`config.mk`:
```
export PLATFORM = ihp-sg13g2
export DESIGN_NAME = rv_fetch_unit
export DESIGN_NICKNAME = d
export VERILOG_FILES = /design/src/rtl/rv_fetch_unit.sv
export SDC_FILE = /design/constraint.sdc
export NUM_CORES = 1
export LEC_CHECK = 0
export BUFFER_PORTS_ARGS = -buffer_cell sg13g2_buf_2
export CORE_MARGIN = 30
export CORE_UTILIZATION = 45
export DETAILED_ROUTE_END_ITERATION = 8
export MAX_ROUTING_LAYER = Metal4
export PLACE_DENSITY = 0.66
export SLEW_MARGIN = 20
export SYNTH_ARGS = -nofsm -noshare
export SYNTH_HDL_FRONTEND = slang
export SYNTH_SLANG_ARGS = --single-unit
```
`constraint.sdc`:
```
create_clock -name i_clk -period 4.61 [get_ports i_clk]
set_input_delay 0.6915 -clock i_clk [delete_from_list [all_inputs] [get_ports i_clk]]
set_output_delay 0.6915 -clock i_clk [all_outputs]
set_load 0.01 [all_outputs]
```
`src/rtl/rv_fetch_unit.sv`:
```
// rv_fetch_unit: RV32I fetch front end -- PC register, fixed-latency imem requests, DEPTH-entry {instr, pc} FIFO.
// Optional build macro FETCH_ALIGN_CHECK_EN: misaligned redirects raise a sticky o_misalign and halt fetch.
module rv_fetch_unit #(
  parameter int unsigned      WIDTH    = 32,
  parameter int unsigned      DEPTH    = 4,
  parameter logic [WIDTH-1:0] RESET_PC = '0
) (
  input  logic             i_clk,
  input  logic             i_rst,
  output logic             o_imem_req,
  output logic [WIDTH-1:0] o_imem_addr,
  input  logic [WIDTH-1:0] i_imem_rdata,
  output logic             o_dec_valid,
  input  logic             i_dec_ready,
  output logic [WIDTH-1:0] o_dec_instr,
  output logic [WIDTH-1:0] o_dec_pc,
  output logic [WIDTH-1:0] o_dec_pc_plus_4,
  input  logic             i_redirect,
  input  logic [WIDTH-1:0] i_redirect_pc,
  output logic             o_misalign
);

  localparam int unsigned AW = $clog2(DEPTH);
  localparam int unsigned CW = AW + 1;
  localparam logic [CW:0] DEPTH_OCC = DEPTH[CW:0];

  logic [WIDTH-1:0] pc_q, pc_d;
  logic             inflight_q, inflight_d;
  logic [WIDTH-1:0] req_pc_q, req_pc_d;
  logic [AW-1:0]    wr_ptr_q, wr_ptr_d;
  logic [AW-1:0]    rd_ptr_q, rd_ptr_d;
  logic [CW-1:0]    count_q, count_d;
  logic [WIDTH-1:0] instr_mem_q [DEPTH];
  logic [WIDTH-1:0] instr_mem_d [DEPTH];
  logic [WIDTH-1:0] pc_mem_q [DEPTH];
  logic [WIDTH-1:0] pc_mem_d [DEPTH];

  logic             halted;
  logic [WIDTH-1:0] redirect_target;
  logic [CW:0]      occupancy;
  logic             imem_req;
  logic             dec_valid;
  logic             deq;

`ifdef FETCH_ALIGN_CHECK_EN
  logic misalign_q, misalign_d;

  assign halted          = misalign_q;
  assign o_misalign      = misalign_q;
  // The fault address is kept unmodified so it shows on o_imem_addr.
  assign redirect_target = i_redirect_pc;
`else
  assign halted          = 1'b0;
  assign o_misalign      = 1'b0;
  assign redirect_target = i_redirect_pc & ~WIDTH'(3);
`endif

  // Decode handshake: the head entry transfers on every cycle with
  // o_dec_valid && i_dec_ready; while valid && !ready the head holds steady.
  always_comb begin
    occupancy  = {1'b0, count_q} + {{CW{1'b0}}, inflight_q};
    // Credit ignores a same-cycle dequeue, so a response always has a free slot.
    imem_req   = !i_rst && !i_redirect && !halted && (occupancy < DEPTH_OCC);
    dec_valid  = (count_q != '0);
    deq        = dec_valid && i_dec_ready;
  end

  always_comb begin
    pc_d        = pc_q;
    inflight_d  = 1'b0;
    req_pc_d    = req_pc_q;
    wr_ptr_d    = wr_ptr_q;
    rd_ptr_d    = rd_ptr_q;
    count_d     = count_q;
    instr_mem_d = instr_mem_q;
    pc_mem_d    = pc_mem_q;
`ifdef FETCH_ALIGN_CHECK_EN
    misalign_d  = misalign_q;
`endif
    if (i_redirect) begin
      // Flush everything, including the response returning this cycle.
      pc_d       = redirect_target;
      wr_ptr_d   = '0;
      rd_ptr_d   = '0;
      count_d    = '0;
      inflight_d = 1'b0;
`ifdef FETCH_ALIGN_CHECK_EN
      misalign_d = |i_redirect_pc[1:0];
`endif
    end else begin
      if (imem_req) begin
        pc_d       = pc_q + WIDTH'(4);
        inflight_d = 1'b1;
        req_pc_d   = pc_q;
      end
      if (inflight_q) begin
        instr_mem_d[wr_ptr_q] = i_imem_rdata;
        pc_mem_d[wr_ptr_q]    = req_pc_q;
        wr_ptr_d              = wr_ptr_q + AW'(1);
      end
      if (deq) begin
        rd_ptr_d = rd_ptr_q + AW'(1);
      end
      case ({inflight_q, deq})
        2'b10:   count_d = count_q + CW'(1);
        2'b01:   count_d = count_q - CW'(1);
        default: count_d = count_q;
      endcase
    end
  end

  always_ff @(posedge i_clk) begin
    if (i_rst) begin
      pc_q       <= RESET_PC;
      inflight_q <= 1'b0;
      req_pc_q   <= '0;
      wr_ptr_q   <= '0;
      rd_ptr_q   <= '0;
      count_q    <= '0;
      for (int i = 0; i < int'(DEPTH); i++) begin
        instr_mem_q[i] <= '0;
        pc_mem_q[i]    <= '0;
      end
`ifdef FETCH_ALIGN_CHECK_EN
      misalign_q <= 1'b0;
`endif
    end else begin
      pc_q        <= pc_d;
      inflight_q  <= inflight_d;
      req_pc_q    <= req_pc_d;
      wr_ptr_q    <= wr_ptr_d;
      rd_ptr_q    <= rd_ptr_d;
      count_q     <= count_d;
      instr_mem_q <= instr_mem_d;
      pc_mem_q    <= pc_mem_d;
`ifdef FETCH_ALIGN_CHECK_EN
      misalign_q  <= misalign_d;
`endif
    end
  end

  assign o_imem_req      = imem_req;
  assign o_imem_addr     = pc_q;
  assign o_dec_valid     = dec_valid;
  assign o_dec_instr     = instr_mem_q[rd_ptr_q];
  assign o_dec_pc        = pc_mem_q[rd_ptr_q];
  assign o_dec_pc_plus_4 = pc_mem_q[rd_ptr_q] + WIDTH'(4);

endmodule

```
## Word-level counts from Yosys, hierarchy flattened

Cells that the tools add are included.

- Reduce and logical (&&, ||, !) cells: 12
- Equality and inequality tests: 2
- Bitwise gates (word level): 3
- Order comparisons: 4
- Muxes and demuxes: 14
- Add/sub/neg operators: 7

Operators by type and width:

| operator | number |
|---|---|
| $bwmux W128 | 2 |
| $mux W32 | 7 |
| $bmux W32 S2 | 2 |
| $add A32 B3 Y32 const B | 2 |
| $demux W32 S2 | 1 |
| $ge A3 B3 Y1 const B | 2 |
| $not A2 Y3 | 2 |
| $pmux W3 S2 | 1 |
| $add A2 B1 Y2 const B | 2 |
| $add A3 B1 Y4 | 1 |
| $logic_and A1 B1 Y1 | 4 |
| $lt A4 B3 Y1 const B | 1 |
| $reduce_and A2 Y1 | 2 |
| $reduce_bool A2 Y1 | 2 |
| $add A3 B1 Y3 const B | 1 |
| $lt A3 B1 Y1 const B | 1 |
| $reduce_bool A3 Y1 | 1 |
| $sub A3 B1 Y3 const B | 1 |
| $eq A2 B1 Y1 const B | 1 |
| $eq A2 B2 Y1 const B | 1 |
| $logic_not A1 Y1 | 2 |
| $reduce_or A2 Y1 | 1 |
| $mux W1 | 1 |
| $not A1 Y1 | 1 |

- Register bits after elaboration: 328
- Input bits: 68
- Output and inout bits: 131
- Logic and storage cells: 57

## Depth between registers and ports, before layout

Gate-level depths: netlist (run 1).

- Word-level depth: 6
- Depth in mapped cells: 10
- Gate-level depth less buffers: 6

## Worst setup path before layout (run 1)

OpenSTA, ideal clock, no wires.

- Kind: input port to output port
- From: in i_redirect
- To: out o_imem_req
- Path slack: 2478 ps
- Buffers on the path: 4
- Cell stages on the path: 7
- Data arrival time: 1440 ps
- Data required time: 3919 ps
- Cells stage by stage: buf_1 -> nor3_1 -> nand2_1 -> inv_1 -> buf_2 -> buf_2 -> buf_2

- Cells in the longest elaborated chain, start to end: 3

Ends and longest elaborated chain:

| element | line | text |
|---|---|---|
| start, declared | 18 | `input logic i_redirect,` |
| $logic_not A1 Y1 | 63 | `imem_req = !i_rst && !i_redirect && !halted && (occupancy < DEPTH_OCC);` |
| $logic_and A1 B1 Y1 (2 in a row) | 63 |  |
| end, declared | 10 | `output logic o_imem_req,` |

Every way passes these cells.

## Final worst setup path (run 1)

- From: reg rd_ptr_q[0]
- To: out o_dec_pc_plus_4[31]

- Cells in the longest elaborated chain, start to end: 5

Ends and longest elaborated chain:

| element | line | text |
|---|---|---|
| start, declared | 31 | `logic [AW-1:0] rd_ptr_q, rd_ptr_d;` |
| start signal, assigned | 132 | `rd_ptr_q <= rd_ptr_d;` |
| $not A2 Y3 (implied by the code) | 147 | `assign o_dec_pc_plus_4 = pc_mem_q[rd_ptr_q] + WIDTH'(4);` |
| $bmux W32 S2 | 147 |  |
| $mux W32 (implied by the code) (2 in a row) | 147 |  |
| $add A32 B3 Y32 | 147 |  |
| end, declared | 17 | `output logic [WIDTH-1:0] o_dec_pc_plus_4,` |

Every way passes these cells. The select of a mux whose other input is x is not followed.

==> impl_metrics.csv, run 1 <==
group,metric,value,unit
setup_path,reg2reg_depth,11,
setup_path,worstSetupStartpointType,"flop",
setup_path,critical_path_class,"reg -> out",
logic_synthesis,synth_area,29060,um^2
cells_and_area,num_antenna_cells,0,
cells_and_area,drive_above_1_share,0.1088,
logic_synthesis,synthMuxAreaShare,0.08565,
power,ir_drop,7.704,mV
logic_synthesis,yosysUniqueCellTypes,35,
clock_tree,htree_levels,3,
clock_tree,post-cts-setup-buffers,0,
setup_path,cp_data_arrival_time,2810,ps
routing,vias_per_cell,5.722,
global_route,grt_usage,0.1169,
clock_tree,cts-root-buf,"buf_8",
sta,tightest_slew,502.9,ps
cells_and_area,nFillCells,3551,
place,hpwl,51.21,mm
floorplanning,num_io_pins,199,
floorplanning,die_width,314.1,um
sta,holdWs,287.1,ps
status,status,"complete, no violations",
clock_tree,post_cts_resized,0,
routing,num_vias,12995,
cells_and_area,mostFrequentLayoutCells,"nand2_1, dfrbpq_1, tiehi",
clock_tree,cts_max_path_buffers,3,
logic_synthesis,ys_seq_area_frac,0.5326,
cells_and_area,final_nets,2340,
global_route,grt-ovfl-total,0,
floorplanning,n_tap_cell,0,
run,maxCapViolCount,0,
setup_path,required,3920,ps
global_route,grt_antenna_before_repair,0,
clock_tree,holdBufCountCts,0,
clock_tree,clk_latency,310,ps
sta,period_needed,3499,ps
setup_path,cp_slowest_cell,"buf_1",
logic_synthesis,yosysWarnings,1,
logic_synthesis,ys.flop_type,"dfrbpq_1",
place,gp_congestion,0.6958,
global_route,grt_pass1_vias,13678,
setup_path,cp_cell_sequence,"buf_1 > mux4_1 > nand4_1 > nor4_2 > nand3_1 > xnor2_1 > buf_2",
sta,finalSetupViolCount,0,
floorplanning,core.rowCount,67,
floorplanning,core_area,64190,um^2
cells_and_area,mostFrequentLayoutCell,"nand2_1",
sta,post-route-period-util,0.7591,
worst_hold_path,whs_path_depth,2,
floorplanning,die_h,314.1,um
clock_tree,clkSinkCount,316,
routing,route.detailed.wl_per_inst,28.81,um
sta,skew,10.49,ps
routing,ant_nets,0,
sta,rsz0062_at_grt,"no",
logic_synthesis,synth-xor-area-share,0.01898,
cells_and_area,area_delta_synth_final,20.67,%
sta,drv_slew,0,
worst_hold_path,hold_class,"reg -> reg",
power,power_density,176.9,nW/um^2
logic_synthesis,postSynthAreaPerCell,17.12,um^2
power,finalPower,6.203,mW
routing,initialDrtViolationCount,643,
logic_synthesis,synth_comb_area_leader,"simple AND/OR/NAND/NOR gates",
logic_synthesis,synth-simple-area-share,0.1982,
routing,wl,65.42,mm
sta,max-slew-margin-rel,0.7994,
global_route,grt_pass1_wl,98.63,mm
logic_synthesis,ys_seq_elements,316,
cells_and_area,stdcell_count,2271,
routing,drc_errors,0,
floorplanning,dieArea,98680,um^2
logic_synthesis,synth-compound-area-share,0.1143,
sta,max_freq,0.2858,GHz
logic_synthesis,syn_inst,1698,
clock_tree,clk_pin_slew,30,ps
sta,setup_tns,0,ps
setup_path,crit_fanout,8,
cells_and_area,utilization,0.5464,
power,leakagePower,1978,nW
sta,drv_fanout,0,
clock_tree,cts_made_buffers,49,
sta,hold_viol,0,
clock_tree,cts_tree,"built",
place,portBuffers,189,
setup_path,slowest_delay,430,ps
floorplanning,initial_core_util,0.4528,
routing,first_pass_iters,4,
global_route,grt_start_max_net_pins,9,
place,post-place-cells,2221,
setup_path,crit_path_end_kind,"output port",
==> cells by family (layout without fill, tap and decap cells) <==
kind of cell | after synthesis | in the layout
buf+inv | 181 | 433
other cells | 2 | 323
simple gates | 736 | 736
compound gates | 356 | 356
mux | 69 | 69
xor+xnor | 38 | 38
flops | 316 | 316
==> stage by stage <==
step / instance area [um^2] / worst slack [ps]
after global routing: 35070 / 793.5
after global placement: 33030 / 1293
after detailed placement: 33030 / 1312
final: 35070 / 1111
after floorplan: 31390 / 2478
after CTS: 35070 / 963.1
==> cells in the mapped netlist, drive strengths merged (9+ instances only) <==
cell type    n  area share
dfrbpq     316        0.53
o21ai       17      0.0053
a22oi       19      0.0071
nor2b        9      0.0028
xor2        10      0.0050
nand4       22      0.0082
xnor2       28       0.014
buf        160       0.046
a21oi      308       0.096
nor3        11      0.0037
nand2      586        0.15
and2        15      0.0047
nor2        30      0.0076
inv         21      0.0039
mux4        62       0.081
nand3       24      0.0075
==> state kept, by name (all words and copies together), names as in the netlist <==
signal	flops
count_q	3
inflight_q	1
instr_mem_q	128
o_imem_addr	30
pc_mem_q	120
rd_ptr_q	2
req_pc_q	30
wr_ptr_q	2
==> per-layer routing <==
| layer | wire [um] | global-route usage |
|---|---|---|
| Metal2 | 33550 | 0.1964 |
| Metal3 | 30960 | 0.1464 |
| Metal4 | 914 | 0.0003021 |
| Metal5 | 0 | - |
==> final timing paths <==
| path | startpoint | slack [ps] | end |
|---|---|---|---|
| min reg2reg | o_imem_addr[15] | 290 | req_pc_q[15] |
| min | o_imem_addr[15] | 290 | req_pc_q[15] |
| max | rd_ptr_q[0] | 1110 | o_dec_pc_plus_4[31] |
| max reg2reg | inflight_q | 2520 | o_imem_addr[23] |
==> report_power, final <==
part / internal, mW / total (mW) / switching (mW)
clock: 1.40 / 2.19 / 0.786
combinational: 0.0799 / 0.229 / 0.149
sequential: 3.76 / 3.78 / 0.0273
total: 5.24 / 6.20 / 0.962
==> cell type report <==
class                      instances  area, um^2  area share
clock inverter                     1       10.89   0.0003104
multi-input combinational       1199       12120      0.3457
timing repair buffer             362        2972     0.08474
clock buffer                      49        2027     0.05779
tie                              323        2344     0.06684
sequential                       316       15480      0.4414
inverter                          21       114.3    0.003259
==> critical path: cells and delay by family (launching register included) <==
family | cells | cell delay [ps]
simple gates | 3 | 1030
buf+inv | 2 | 530
flops | 1 | 390
mux | 1 | 370
xor+xnor | 1 | 180
Note: power is estimated with default switching activity, not from simulation.
==> run 2, diff against run 1 <==
Settings changed: PLACE_DENSITY 0.66 to 0.68.
Clock period 4.61 ns to 3.17 ns, I/O delays scaled along.
==> impl_metrics.csv, run 2 (synthesis gave the netlist of run 1 again) <==
group,metric,value,unit
setup_path,cp_data_arrival_time,2500,ps
floorplanning,core_area,64190,um^2
cells_and_area,largest_register,"instr_mem_q",
place,post-place-cells,2231,
sta,max_freq,0.3361,GHz
global_route,grt_pass1_vias,13692,
cells_and_area,mostFrequentLayoutCells,"nand2_1, dfrbpq_1, tiehi",
routing,route.layer.metal2.wl,35.03,mm
floorplanning,n_tap_cell,0,
power,ir_drop,6.500,mV
cells_and_area,largest_reg_flops,128,
clock_tree,clk_pin_slew,30,ps
run,maxCapViolCount,0,
cells_and_area,stdcell_count,2287,
global_route,grt_pass1_wl,100.0,mm
cells_and_area,area_delta_synth_final,21.24,%
worst_hold_path,hold_class,"reg -> reg",
cells_and_area,mostFrequentLayoutCell,"nand2_1",
clock_tree,cts_made_buffers,49,
power,power_density,256.3,nW/um^2
sta,finalWorstSetupSlack,194.3,ps
clock_tree,clk_latency,310,ps
sta,finalSetupViolCount,0,
setup_path,worstSetupStartpointType,"flop",
routing,vias_per_cell,5.807,
routing,wl_metal3,29.77,mm
routing,ant_nets,0,
place,portBuffers,189,
sta,hold_viol,0,
cells_and_area,num_antenna_cells,0,
routing,num_vias,13281,
setup_path,cp_slowest_cell,"dfrbpq_1",
global_route,grt_usage,0.1193,
floorplanning,die_h,314.1,um
setup_path,required,2690,ps
floorplanning,num_io_pins,199,
floorplanning,core.rowCount,67,
sta,max-slew-margin-rel,0.7899,
floorplanning,dieArea,98680,um^2
clock_tree,cts_max_path_buffers,3,
cells_and_area,reg_top3,"instr_mem_q: 128 flops, pc_mem_q: 120 flops",
sta,tightest_slew,526.8,ps
routing,wl,66.17,mm
sta,rsz0062_at_grt,"no",
global_route,grt_antenna_before_repair,0,
setup_path,critical_path_class,"reg -> out",
sta,period_needed,2976,ps
clock_tree,cts_tree,"built",
setup_path,crit_fanout,7,
routing,wl_metal4,1.366,mm
place,place_ws,249.6,ps
routing,route.detailed.wl_per_inst,28.93,um
cells_and_area,drive_above_1_share,0.1128,
cells_and_area,nFillCells,3604,
routing,dr.max_layer_used,"Metal4",
clock_tree,clkSinkCount,316,
power,leakagePower,1955,nW
sta,post-route-period-util,0.9387,
cells_and_area,final_nets,2356,
setup_path,slowest_delay,350,ps
global_route,grt_start_max_net_pins,9,
cells_and_area,final_area,35240,um^2
routing,initialDrtViolationCount,705,
sta,setup_tns,0,ps
clock_tree,cts-root-buf,"buf_8",
status,status,"complete, no violations",
clock_tree,htree_levels,3,
global_route,grt-ovfl-total,0,
routing,first_pass_iters,4,
setup_path,crit_path_end_kind,"output port",
place,placed_cell_area,33140,um^2
clock_tree,holdBufCountCts,0,
floorplanning,initial_core_util,0.4528,
sta,drv_slew,0,
sta,skew,7.660,ps
routing,drc_errors,0,
place,gp_congestion,0.6727,
sta,drv_fanout,0,
setup_path,cp_cell_sequence,"buf_8 > buf_1 > mux4_1 > nand2_1 > nor3_1 > nand3_1 > xnor2_1 > buf_2",
floorplanning,die_width,314.1,um
place,hpwl,51.08,mm
-- run 2: worst max-delay path, delay by kind of cell (launching register included) --
family,cells,cell delay (ps)
simple gates,3,790
buf+inv,3,540
flops,1,350
xor+xnor,1,230
mux,1,280
-- run 2: stage by stage --
step           hold slack (ps)  total power [mW]    util
2_1_floorplan            277.2             5.732       -
3_3_place_gp             285.2             5.869  0.5163
3_5_place_dp             289.2             5.875  0.5163
4_1_cts                  296.8             9.051  0.5483
5_1_grt                  306.4             9.237  0.5490
6_report                 294.8             9.031  0.5490
-- run 2: power by group --
group | internal [mW] | total (mW) | switching (mW)
Combinational | 0.117 | 0.333 | 0.215
Clock | 2.04 | 3.20 | 1.15
Sequential | 5.46 | 5.50 | 0.0401
-- run 2: area by class of cell --
type | instances | area, um^2 | share of cell area
Clock buffer | 49 | 2027 | 0.05751
Clock inverter | 1 | 10.89 | 0.0003089
Inverter | 21 | 114.3 | 0.003244
Multi-Input combinational cell | 1199 | 12120 | 0.3440
Sequential cell | 316 | 15480 | 0.4393
Tie cell | 323 | 2344 | 0.06652
Timing Repair Buffer | 378 | 3139 | 0.08907
-- run 2: path summary, 6_finish.rpt --
check	depth (start not counted)	start	slack, ps	end
setup / recovery	8	rd_ptr_q[0]	190	o_dec_pc_plus_4[31]
hold / removal	2	instr_mem_q[27]	290	instr_mem_q[27]
setup reg to reg	6	o_imem_addr[8]	1260	o_imem_addr[27]
hold reg to reg	2	instr_mem_q[27]	290	instr_mem_q[27]
-- run 2: repair_timing --
item                                    in CTS  in global routing
endpoints found under the setup margin       1                  1
setup buffers                                2                  4
gates resized for setup                      0                  3
pin swaps                                    1                  3
-- run 2: layer usage --
| metal | GRT usage | vias up |
|---|---|---|
| Metal1 | - | 6910 |
| Metal2 | 0.2102 | 6180 |
| Metal3 | 0.1406 | 191 |
| Metal4 | 0.001510 | 0 |
| Metal5 | - | - |
